### config.mk
export PLATFORM = asap7
export DESIGN_NAME = hex_dump_formatter
export DESIGN_NICKNAME = d
export VERILOG_FILES = /design/src/rtl/hex_dump_formatter_pkg.sv /design/src/rtl/hex_dump_formatter_nibble_to_ascii.sv /design/src/rtl/hex_dump_formatter.sv
export SDC_FILE = /design/constraint.sdc
export NUM_CORES = 1
export LEC_CHECK = 0
export BUFFER_PORTS_ARGS = -buffer_cell BUFx2_ASAP7_75t_R
export CAP_MARGIN = 15
export CORE_AREA = 1.2 1.2 7.5 7.7
export CORNER = TC
export CTS_CLUSTER_SIZE = 40
export DETAILED_ROUTE_END_ITERATION = 10
export DIE_AREA = 0 0 8.7 8.9
export PLACE_DENSITY = 0.66
export SLEW_MARGIN = 20
export SYNTH_ARGS = -nofsm -noshare
export SYNTH_HDL_FRONTEND = slang
export SYNTH_SLANG_ARGS = --single-unit
### constraint.sdc
# times in ps, capacitances in fF
create_clock -name clk -period 651 [get_ports clk]
set_clock_uncertainty 10 [all_clocks]
set_input_delay 130.2 -clock clk [delete_from_list [all_inputs] [get_ports clk]]
set_output_delay 130.2 -clock clk [all_outputs]
set_load 1 [all_outputs]
### src/rtl/hex_dump_formatter_pkg.sv
// Shared definitions for the hex dump formatter: FSM states, ASCII constants
// and the post-strobe hold length.
package hex_dump_formatter_pkg;

    typedef enum logic [2:0] {
        ST_IDLE,
        ST_HI,
        ST_LO,
        ST_SEP,
        ST_CR,
        ST_LF
    } state_t;

    localparam logic [7:0] ASCII_CR = 8'h0D;
    localparam logic [7:0] ASCII_LF = 8'h0A;
    localparam logic [7:0] ASCII_SP = 8'h20;
    localparam logic [7:0] ASCII_0  = 8'h30;
    localparam logic [7:0] ASCII_A  = 8'h41;

    // Cycles out_data is held after each strobe so the UART buffer's full is valid again.
    localparam logic [1:0] GAP_LEN = 2'd2;

endpackage

### src/rtl/hex_dump_formatter_nibble_to_ascii.sv
// Combinational map of one nibble to its uppercase ASCII hex digit.
module nibble_to_ascii
    import hex_dump_formatter_pkg::*;
(
    input  logic [3:0] nibble,
    output logic [7:0] ascii
);

    always_comb begin
        if (nibble < 4'd10) begin
            ascii = ASCII_0 + {4'h0, nibble};
        end else begin
            ascii = ASCII_A + {4'h0, nibble} - 8'd10;
        end
    end

endmodule

### src/rtl/hex_dump_formatter.sv
// Turns a byte stream into uppercase ASCII hex text for the debug UART buffer,
// one strobe per character with a fixed hold after each strobe.
module hex_dump_formatter
    import hex_dump_formatter_pkg::*;
#(
    parameter int         BYTES_PER_LINE = 16,
    parameter logic [7:0] SEPARATOR      = ASCII_SP
) (
    input  logic       clk,
    input  logic       rst,
    input  logic [7:0] in_data,
    input  logic       in_valid,
    input  logic       in_last,
    output logic       in_ready,
    output logic [7:0] out_data,
    output logic       out_valid,
    input  logic       out_full
);

    localparam int LC_W = $clog2(BYTES_PER_LINE + 1);

    state_t          state, state_nx, state_after;
    logic [1:0]      gap, gap_nx;
    logic [LC_W-1:0] lc, lc_nx;
    logic [7:0]      byte_q, byte_nx;
    logic            last_q, last_nx;
    logic            line_full;
    logic            strobe;
    logic [3:0]      nibble;
    logic [7:0]      hex_char;

    assign nibble    = (state == ST_HI) ? byte_q[7:4] : byte_q[3:0];
    assign line_full = (lc == LC_W'(BYTES_PER_LINE));

    nibble_to_ascii u_nibble_to_ascii (
        .nibble (nibble),
        .ascii  (hex_char)
    );

    // State that follows the current emitting state once its hold has elapsed.
    always_comb begin
        case (state)
            ST_HI:   state_after = ST_LO;
            ST_LO:   state_after = (last_q || line_full) ? ST_CR : ST_SEP;
            ST_CR:   state_after = ST_LF;
            default: state_after = ST_IDLE;
        endcase
    end

    // NOTE: every variable gets a default first so no path can infer a latch.
    always_comb begin
        state_nx = state;
        gap_nx   = gap;
        lc_nx    = lc;
        byte_nx  = byte_q;
        last_nx  = last_q;
        strobe   = 1'b0;

        if (state == ST_IDLE) begin
            if (in_valid) begin
                byte_nx  = in_data;
                last_nx  = in_last;
                lc_nx    = lc + LC_W'(1);
                state_nx = ST_HI;
            end
        end else if (gap == 2'd0) begin
            // out_full only matters in the cycle the strobe would go out.
            if (!out_full) begin
                strobe = 1'b1;
                gap_nx = 2'd1;
            end
        end else if (gap == GAP_LEN) begin
            gap_nx   = 2'd0;
            state_nx = state_after;
            if (state == ST_LF) begin
                lc_nx = '0;
            end
        end else begin
            gap_nx = gap + 2'd1;
        end
    end

    always_comb begin
        case (state)
            ST_HI, ST_LO: out_data = hex_char;
            ST_SEP:       out_data = SEPARATOR;
            ST_CR:        out_data = ASCII_CR;
            ST_LF:        out_data = ASCII_LF;
            default:      out_data = 8'h00;
        endcase
    end

    assign in_ready  = (state == ST_IDLE) && !rst;
    assign out_valid = strobe && !rst;

    // NOTE: sequential state uses non-blocking assignments only.
    always_ff @(posedge clk) begin
        if (rst) begin
            state  <= ST_IDLE;
            gap    <= 2'd0;
            lc     <= '0;
            byte_q <= 8'h00;
            last_q <= 1'b0;
        end else begin
            state  <= state_nx;
            gap    <= gap_nx;
            lc     <= lc_nx;
            byte_q <= byte_nx;
            last_q <= last_nx;
        end
    end

endmodule
== After elaboration in Yosys (flattened, before gate mapping) ==
Index checks and enable logic that the tools add are counted.
Storage, ports and cells
  output and inout port bits: 10
  input bits: 13
  logic and storage cells: 55
  flip-flop bits (word level): 19
Cells by class
  muxes and demuxes: 20
  eq/ne operators: 10
  bitwise operators: 1
  order comparisons: 1
  add/subtract/negate cells: 5
  reduce and logical (&&, ||, !) cells: 13
Operator list (count)
  8-bit one-hot mux with 4 select lines: 1
  5-bit two-way mux: 5
  3-bit two-way mux: 5
  3-bit one-hot mux with 3 select lines: 1
  7-bit by 4-bit adder with 8-bit output, first input constant: 1
  8-bit two-way mux: 1
  8-bit by 4-bit subtractor with 8-bit output, second input constant: 1
  6-bit by 4-bit adder with 7-bit output, first input constant: 1
  3-bit by 2-bit == test with 1-bit output, second input constant: 2
  3-bit == test, second input constant: 2
  2-bit two-way mux: 3
  2-bit inequality test, second input constant: 3
  5-bit by 1-bit adder with 5-bit output, second input constant: 1
  5-bit == test, second input constant: 1
  4-bit less-than comparator, second input constant: 1
  4-bit two-way mux: 1
  2-bit AND reduction: 2
  4-bit AND reduction: 1
  2-bit nonzero test: 2
  3-bit by 1-bit == test with 1-bit output, second input constant: 1
  3-bit zero test: 1
  1-bit two-way mux: 3
  3-bit AND reduction: 1
  2-bit by 1-bit adder with 2-bit output, second input constant: 1
  other kinds (7): 8

== Logic depth before layout (Yosys ltp) ==
Gate-level depths: netlist (run 1).
  depth in word-level cells: 7
  depth in mapped cells: 7
  gate-level depth less buffers: 5

== Modules after synthesis ==
From an unflattened synthesis (run 1), not the netlist that was laid out.
Unflattened totals
  cell total of the unflattened synthesis: 148
  area total of the unflattened synthesis: 17.831 um2
By module, submodules not included
  hex_dump_formatter: area an instance 16.505 um2, instances 1, cells each 133, seq. area each 5.540 um2
  nibble_to_ascii: area an instance 1.327 um2, instances 1, cells each 15, seq. area each 0.000 um2

== Least setup slack after synthesis (run 1) ==
Ideal clock, no wire load.
  path type: register to output
  from: register state[0]
  to: output out_data[1]
  data required time: 510.8 ps
  setup slack: 277.2 ps
  path buffers: 2
  arrival: 233.6 ps
  stages on the path, launching flop included: 8
  path through: DFFHQNx1 BUFx6f INVx2 BUFx2 AND5x1 AO21x1 AND4x1 AO221x2
Between the ends
  cells in the longest elaborated chain, start to end: 6
  elaborated cells between the ends (all ways): 13
  those cells by class: add/sub (3); order compare (1); eq/ne (5); mux (3); reduce/logical (1)
RTL lines
  start: declaration: line hex_dump_formatter.sv:22  | state_t state, state_nx, state_after;
  start signal: assignment: line hex_dump_formatter.sv:105  | state <= state_nx;
  3-bit by 1-bit == test with 1-bit output: line hex_dump_formatter.sv:32, hex_dump_formatter.sv:84
  4-bit two-way mux: line hex_dump_formatter.sv:32  | assign nibble = (state == ST_HI) ? byte_q[7:4] : byte_q[3:0];
  7-bit by 4-bit adder with 8-bit output: line hex_dump_formatter_nibble_to_ascii.sv:13  | ascii = ASCII_A + {4'h0, nibble} - 8'd10;
  8-bit by 4-bit subtractor with 8-bit output: line hex_dump_formatter_nibble_to_ascii.sv:13
  8-bit two-way mux: line hex_dump_formatter_nibble_to_ascii.sv:10  | if (nibble < 4'd10) begin
  8-bit one-hot mux with 4 select lines *: line hex_dump_formatter.sv:84  | case (state)
  end: declaration: line hex_dump_formatter.sv:15  | output logic [7:0] out_data,
Mark *: on every way between the ends. The rest lies on a longest branch, timed or not.

== Final worst setup path (run 1) ==
  from: register state[1]
  to: output out_data[1]
The elaborated chain is that of the path after synthesis.

==> flow_metrics.py, run 1 <==
metrics = {
    "synth": {
        "synth-simple-area-share_pct": 29.6,
        "yosysSeqAreaShare_pct": 32.2,
        "synthCells": 141,
        "synth_xor_area_share_pct": 1.86,
        "ys_ff_latch": 19,
        "synth_top_area_share_pct": 32.2,
        "synth_area_per_cell_um2": 0.122,
        "synth_compound_area_share_pct": 27.1,
        "synth_comb_area_leader": "simple AND/OR/NAND/NOR gates",
        "synthAdderAreaFrac_pct": 0,
        "synth_area_um2": 17.2,
        "yosysWarnings": 1,
        "yosys.cell_types.count": 29,
        "synth_top_area_cell": "DFFHQNx1",
        "synthTopCellsByArea": "DFFHQNx1 (32%), AND2x2 (6.6%), NAND2x1 (6.6%)",
        "syn_nets": 154,
    },
    "timing": {
        "timing.fmax_mhz": 1940,
        "setup_tns_ps": 0,
        "maxSlewViolCount": 0,
        "worstMarginPinSlew_ps": 132,
        "grt_setup_unrepaired": "no",
        "slew_headroom_pct": 58.8,
        "finalSetupViolCount": 0,
        "min_period_over_period_pct": 79.2,
        "report.final.hold_viol_count": 0,
        "period_needed_ps": 516,
    },
    "grt": {
        "gr-total-overflow": 0,
        "grt_pass1_wl_um": 538,
        "grt_usage_pct": 5.18,
        "grt_start_max_net_pins": 21,
        "first_global_vias": 1287,
    },
    "floorplan": {
        "initial_core_util_pct": 44.6,
        "die_x_um": 8.70,
        "dieArea_um2": 77.4,
        "die_h_um": 8.90,
        "core_um2": 38.6,
        "io_pins": 23,
        "rows": 23,
    },
    "cts": {
        "cts_resized": 0,
        "ctsLongestPathBuffers": 2,
        "cts_tree": "built",
        "cts_root_buf": "BUFx2",
        "cts_setup_buffers": 0,
        "postCtsHoldBufs": 0,
        "path_clk_slew_ps": 37,
        "clock_sinks": 19,
        "clk_latency_ps": 47,
        "cts_max_level": 1,
        "cts_buffers": 3,
    },
    "placed_design": {
        "place_congestion": 0.475,
        "io_buffers": 21,
        "dp_hpwl_um": 249,
        "dpl-instance-area_um2": 19.1,
        "placed_cells": 198,
    },
    "hold_path": {
        "hold_path_class": "reg -> reg",
        "hold_path_startpoint": "lc[0]",
    },
    "setup_path": {
        "path_class": "reg -> out",
        "crit_fanout": 20,
        "required_ps": 511,
        "crit_path_end_kind": "output port",
        "start_kind": "register",
        "worstPathArrival_ps": 375,
        "crit_path_start": "state[1]",
        "r2r-start": "state[1]",
    },
    "final_layout": {
        "layout.cells.most_common": "BUFx2",
        "fin_util_pct": 51.3,
        "mostFrequentLayoutCells": "BUFx2 (24), DFFHQNx1 (19), AND2x2 (13), NAND2x1 (13)",
        "final_cell_area_um2": 19.8,
        "areaGrowthSynthToFinish_pct": 14.9,
        "antennaDiodeCount": 0,
        "final_nets": 170,
        "drive_gt1_share_pct": 38.5,
        "post_layout_nonfiller_instances": 202,
    },
    "status": {
        "run_status": "complete, no violations",
    },
    "routing": {
        "drc": 0,
        "vias": 1318,
        "vias_per_cell": 6.52,
        "routedWlPerCell_um": 1.58,
        "wl_um": 319,
        "drt_pass1_iterations": 4,
        "wl_m3_um": 154,
        "wl_m4_um": 19,
        "ant_nets": 0,
        "drt-m2-wl_um": 129,
        "drt_iter0_drc": 37,
    },
    "flow_run": {
        "cap_violations": 0,
    },
    "pwr": {
        "powerDensity_mw_per_mm2": 9290,
        "power.leakage_nw": 16.7,
        "irDropWorstVdd_mv": 2.63,
    },
}
[sequential cells by signal, indices dropped and copies added (netlist names)]
name / count
state: 3
byte_q: 8
gap: 2
last_q: 1
lc: 5
[where the power goes]
part | leakage, nW | switching, mW | internal, mW
Combinational | 11.5 | 0.0447 | 0.0448
Sequential | 4.25 | 0.0134 | 0.0489
Clock | 0.921 | 0.0118 | 0.0200
[through the flow]
step / power (mW) / worst slack [ps] / hold slack, ps
6_report: 0.184 / 135 / 64.9
2_1_floorplan: 0.147 / 277 / 58.9
3_3_place_gp: 0.152 / 200 / 64.0
5_1_grt: 0.191 / 118 / 69.1
4_1_cts: 0.184 / 135 / 66.0
3_5_place_dp: 0.153 / 193 / 66.3
[path summary, 6_finish.rpt]
kind	end	slack, ps	depth (start not counted)
worst min-delay path	lc[0]	65	1
worst max register to register	state[2]	316	5
worst min register to register	lc[0]	65	1
worst max-delay path	out_data[1]	135	6
[area by class of cell]
type | count | area [um2]
flip-flops and latches | 19 | 5.54
multi-input cells | 98 | 10.1
well taps | 46 | 1.34
clock buffers | 4 | 0.656
inverters | 13 | 0.583
fillers | 231 | 18.8
tie cells | 1 | 0.0437
repair buffers | 21 | 1.53
[synthesized netlist by cell type]
cell / number
XNOR2x2: 2
OA211x2: 9
TIELOx1: 1
DFFHQNx1: 19
AOI211x1: 1
AOI21x1: 6
NAND2x2: 1
NAND2x1: 13
AO21x1: 12
AND5x1: 4
BUFx2: 6
OR5x1: 1
AND4x1: 8
OR3x1: 2
AO22x1: 1
OA21x2: 6
INVx1: 12
AND3x2: 1
AND2x2: 13
NOR2x1: 3
AND3x1: 5
BUFx3: 1
AO221x2: 1
INVx2: 1
BUFx6f: 3
OR4x1: 2
AOI221x1: 1
OR2x2: 1
AO32x1: 5
[worst max-delay path, cell delays in order, from the launching register on]
cell	delay [ps]
DFFHQNx1	113
INVx1	41
OR3x1	58
AO21x1	40
AND4x1	21
AO221x2	34
BUFx2	20
[layer usage]
layer	track usage, %	share of wire [%]	vias up
M7	0	0	-
M6	0	0	0
M5	2.24	4.7	0
M4	1.31	6.0	15
M3	10.3	48	70
M2	11.3	40	696
M1	-	-	537
[cells by family (layout without fill, tap and decap cells)]
| group | count (synthesis) | count (layout) |
|---|---|---|
| and+or+nand+nor | 54 | 54 |
| AOI/OAI and AO/OA | 42 | 42 |
| buffers and inverters | 23 | 38 |
| DFF | 19 | 19 |
| xor gates and xnor gates | 2 | 2 |
| other | 1 | 1 |
(Power assumes the default switching activity.)
==> inputs of run 2 (changes only) <==
--- a/config.mk
+++ b/config.mk
@@ -12,7 +12,7 @@
 export CTS_CLUSTER_SIZE = 40
 export DETAILED_ROUTE_END_ITERATION = 10
 export DIE_AREA = 0 0 8.7 8.9
-export PLACE_DENSITY = 0.66
+export PLACE_DENSITY = 0.69
 export SLEW_MARGIN = 20
 export SYNTH_ARGS = -nofsm -noshare
 export SYNTH_HDL_FRONTEND = slang
==> constraint.sdc (replaced) <==
# times in ps, capacitances in fF
create_clock -name clk -period 450 [get_ports clk]
set_clock_uncertainty 10 [all_clocks]
set_input_delay 90 -clock clk [delete_from_list [all_inputs] [get_ports clk]]
set_output_delay 90 -clock clk [all_outputs]
set_load 1 [all_outputs]
==> flow_metrics.py, run 2 (synthesis gave the netlist of run 1 again) <==
metrics = {
    "floorplan": {
        "die_h_um": 8.90,
        "io_pins": 23,
        "rows": 23,
        "core_um2": 38.6,
        "initial_core_util_pct": 44.6,
        "dieArea_um2": 77.4,
        "die_x_um": 8.70,
    },
    "pwr": {
        "irDropWorstVdd_mv": 3.82,
        "power.leakage_nw": 17.0,
        "p_total_mw": 0.268,
        "powerDensity_mw_per_mm2": 13400,
    },
    "routing": {
        "drc": 0,
        "vias": 1317,
        "vias_per_cell": 6.46,
        "drt_pass1_iterations": 3,
        "wl_um": 332,
        "routedWlPerCell_um": 1.63,
        "drt_iter0_drc": 34,
        "ant_nets": 0,
    },
    "final_layout": {
        "largest-register": "byte_q",
        "antennaDiodeCount": 0,
        "drive_gt1_share_pct": 39.2,
        "mostFrequentLayoutCells": "BUFx2 (24), DFFHQNx1 (19), AND2x2 (13), NAND2x1 (13)",
        "areaGrowthSynthToFinish_pct": 15.9,
        "final_nets": 172,
        "fin_util_pct": 51.7,
        "largestRegisters": "byte_q x8, lc x5, state x3",
        "layout.cells.most_common": "BUFx2",
        "largest_reg_flops": 8,
    },
    "cts": {
        "clock_sinks": 19,
        "clk_latency_ps": 47,
        "cts_tree": "built",
        "path_clk_slew_ps": 36,
        "cts_root_buf": "BUFx2",
        "cts_setup_buffers": 0,
        "cts_max_level": 1,
        "cts_buffers": 3,
        "ctsLongestPathBuffers": 2,
        "postCtsHoldBufs": 0,
        "cts_resized": 0,
    },
    "status": {
        "run_status": "complete, no violations",
    },
    "timing": {
        "slew_headroom_pct": 70.0,
        "finalSetupViolCount": 0,
        "hold_slack_ps": 43.5,
        "min_period_over_period_pct": 95.5,
        "grt_setup_unrepaired": "no",
        "setup_tns_ps": 0,
        "period_needed_ps": 430,
        "worstMarginPinSlew_ps": 96.0,
        "report.final.hold_viol_count": 0,
        "maxSlewViolCount": 0,
        "worst_slack_ps": 20.3,
        "timing.fmax_mhz": 2330,
    },
    "setup_path": {
        "worstPathArrival_ps": 330,
        "crit_path_start": "state[0]",
        "reg2regPathDepth": 5,
        "crit_fanout": 12,
        "start_kind": "register",
        "required_ps": 350,
        "crit_path_end": "out_data[0]",
        "crit_path_end_kind": "output port",
        "r2r_slack_ps": 139,
        "r2r_end": "state[2]",
        "r2r-start": "state[0]",
        "path_class": "reg -> out",
    },
    "placed_design": {
        "dp_hpwl_um": 258,
        "dpl_worst_slack_ps": 77.8,
        "place_congestion": 0.469,
        "io_buffers": 21,
    },
    "hold_path": {
        "hold_path_class": "in -> reg",
    },
    "grt": {
        "first_global_vias": 1273,
        "grt_use_m4_pct": 1.42,
        "grt_start_max_net_pins": 20,
        "gr-total-overflow": 0,
        "use_m3_pct": 11.2,
        "grt_usage_pct": 5.52,
        "grt_pass1_wl_um": 566,
        "m2_usage_pct": 11.8,
        "grt-busiest-layer": "M2",
    },
    "flow_run": {
        "cap_violations": 0,
    },
}
-- run 2: cell types whose count changed in the layout (fill, tap and decap cells not counted), sizes merged --
| cell | previous run | this run |
|---|---|---|
| BUF | 25 | 27 |
-- run 2: worst min path at each step --
stage               start        to  slack [ps]  cells after the start
floorplan           lc[0]     lc[0]          59                      1
global placement    lc[0]     lc[0]          63                      1
detailed placement  lc[0]     lc[0]          65                      1
CTS                   rst  state[2]          43                      2
global route          rst  state[2]          43                      2
finish                rst  state[2]          44                      2
-- run 2: cell type report --
type | instances | area, um2
timing repair buffer | 23 | 1.71
tap | 46 | 1.34
sequential | 19 | 5.54
inverter | 13 | 0.583
clock buffer | 4 | 0.656
fill | 219 | 18.6
multi-input combinational | 98 | 10.1
tie | 1 | 0.0437
-- run 2: worst max-delay path, stage by stage (launching register included) --
cell	delay, ps
DFFHQNx1	89
INVx2	41
AND5x1	51
AOI221x1	19
AO32x1	40
AO21x1	23
BUFx2	20
-- run 2: power by group --
group / total [mW] / switching (mW) / leakage, nW / internal, mW
sequential: 0.0848 / 0.0141 / 4.25 / 0.0707
combinational: 0.137 / 0.0711 / 11.9 / 0.0661
clock: 0.0457 / 0.0168 / 0.921 / 0.0289
-- run 2: through the flow --
| stage | instances | cell area, um2 |
|---|---|---|
| floorplan | 141 | 17.2 |
| global placement | 200 | 19.3 |
| detailed placement | 200 | 19.3 |
| CTS | 204 | 19.9 |
| global route | 204 | 19.9 |
| finish | 204 | 19.9 |
-- run 2: routing by layer --
metal	wire length, um	up-vias
M1	-	541
M2	132	701
M3	166	63
M4	21	12
M5	12	0
M6	0	0
M7	0	-
==> inputs of run 3 (changes only) <==
--- a/config.mk
+++ b/config.mk
@@ -12,7 +12,7 @@
 export CTS_CLUSTER_SIZE = 40
 export DETAILED_ROUTE_END_ITERATION = 10
 export DIE_AREA = 0 0 8.7 8.9
-export PLACE_DENSITY = 0.69
+export PLACE_DENSITY = 0.66
 export SLEW_MARGIN = 20
 export SYNTH_ARGS = -nofsm -noshare
 export SYNTH_HDL_FRONTEND = slang
==> constraint.sdc (replaced) <==
# times in ps, capacitances in fF
create_clock -name clk -period 440 [get_ports clk]
set_clock_uncertainty 10 [all_clocks]
set_input_delay 88 -clock clk [delete_from_list [all_inputs] [get_ports clk]]
set_output_delay 88 -clock clk [all_outputs]
set_load 1 [all_outputs]
==> flow_metrics.py, run 3 (synthesis gave the netlist of run 1 again) <==
metrics = {
    "setup_path": {
        "worstPathArrival_ps": 319,
        "crit_path_end_kind": "output port",
        "path_class": "reg -> out",
        "crit_fanout": 12,
        "start_kind": "register",
        "required_ps": 342,
    },
    "final_layout": {
        "mostFrequentLayoutCells": "BUFx2 (24), DFFHQNx1 (18), AND2x2 (13), NAND2x1 (13)",
        "largest_reg_flops": 8,
        "drive_gt1_share_pct": 39.9,
        "layout.cells.most_common": "BUFx2",
        "largest-register": "byte_q",
        "fin_util_pct": 51.2,
        "largestRegisters": "byte_q x8, lc x5, state x3",
        "antennaDiodeCount": 0,
        "final_nets": 172,
        "areaGrowthSynthToFinish_pct": 14.7,
    },
    "floorplan": {
        "die_x_um": 8.70,
        "dieArea_um2": 77.4,
        "io_pins": 23,
        "die_h_um": 8.90,
        "core_um2": 38.6,
        "initial_core_util_pct": 44.6,
        "rows": 23,
    },
    "grt": {
        "grt_pass1_wl_um": 547,
        "grt_use_m4_pct": 1.31,
        "gr-total-overflow": 0,
        "m2_usage_pct": 11.9,
        "use_m3_pct": 10.3,
        "grt-busiest-layer": "M2",
        "grt_usage_pct": 5.31,
        "first_global_vias": 1256,
        "grt_start_max_net_pins": 20,
    },
    "cts": {
        "path_clk_slew_ps": 33,
        "cts_tree": "built",
        "cts_resized": 0,
        "cts_buffers": 3,
        "postCtsHoldBufs": 0,
        "cts_max_level": 1,
        "clk_latency_ps": 47,
        "clock_sinks": 19,
        "cts_root_buf": "BUFx2",
        "ctsLongestPathBuffers": 2,
        "cts_setup_buffers": 0,
    },
    "timing": {
        "worst_slack_ps": 22.9,
        "period_needed_ps": 417,
        "grt_setup_unrepaired": "no",
        "slew_headroom_pct": 70.6,
        "setup_tns_ps": 0,
        "report.final.hold_viol_count": 0,
        "finalSetupViolCount": 0,
        "min_period_over_period_pct": 94.8,
        "hold_slack_ps": 42.2,
        "timing.fmax_mhz": 2400,
        "worstMarginPinSlew_ps": 94.0,
        "maxSlewViolCount": 0,
    },
    "routing": {
        "drt_iter0_drc": 21,
        "wl_um": 317,
        "wl_m4_um": 17,
        "wl_m3_um": 156,
        "routedWlPerCell_um": 1.55,
        "vias_per_cell": 6.47,
        "drt-m2-wl_um": 128,
        "drc": 0,
        "drt_pass1_iterations": 2,
        "vias": 1320,
        "ant_nets": 0,
    },
    "pwr": {
        "irDropWorstVdd_mv": 2.95,
        "p_total_mw": 0.259,
        "powerDensity_mw_per_mm2": 13100,
        "power.leakage_nw": 16.7,
    },
    "placed_design": {
        "io_buffers": 21,
        "dp_hpwl_um": 248,
        "place_congestion": 0.475,
        "dpl_worst_slack_ps": 70.7,
    },
    "status": {
        "run_status": "complete, no violations",
    },
    "flow_run": {
        "cap_violations": 0,
    },
    "hold_path": {
        "hold_path_class": "in -> reg",
    },
}
-- run 3: cell types whose count changed in the layout (fill, tap and decap cells not counted) --
cell and change:
DFFHQNx2 +1, DFFHQNx1 -1, BUFx24 -1, BUFx10 +1
-- run 3: worst paths after layout --
kind | from | end | slack [ps] | cells after the start
setup / recovery | state[0] | out_data[0] | 23 | 6
hold / removal | rst | state[2] | 42 | 2
setup reg to reg | state[1] | state[2] | 134 | 6
hold reg to reg | lc[0] | lc[0] | 63 | 1
-- run 3: through the flow --
| stage | area [um2] | cells |
|---|---|---|
| after floorplan | 17.2 | 141 |
| after global routing | 19.7 | 204 |
| after global placement | 19.3 | 200 |
| after CTS | 19.7 | 204 |
| final | 19.7 | 204 |
| after detailed placement | 19.3 | 200 |
-- run 3: metal layers --
layer  share of wire [%]  up-vias
M2                    40      709
M3                    49       55
M1                     -      541
M4                   5.4       15
M5                   4.4        0
M7                     0        -
M6                     0        0
-- run 3: final cells by class --
| type | count | area [um2] |
|---|---|---|
| Tap cell | 46 | 1.34 |
| Clock buffer | 4 | 0.423 |
| Fill cell | 218 | 18.8 |
| Timing Repair Buffer | 23 | 1.71 |
| Multi-Input combinational cell | 98 | 10.1 |
| Inverter | 13 | 0.583 |
| Sequential cell | 19 | 5.55 |
| Tie cell | 1 | 0.0437 |
-- run 3: worst max-delay path: stages, from the launching register on --
cell	delay, ps
DFFHQNx2	87
INVx2	34
AND5x1	50
AOI221x1	19
AO32x1	40
AO21x1	22
BUFx2	19
-- run 3: report_power, final --
part,switching (mW),total (mW),internal [mW]
registers,0.0144,0.0870,0.0726
logic,0.0715,0.139,0.0676
clock network,0.0162,0.0328,0.0166
total,0.102,0.259,0.157
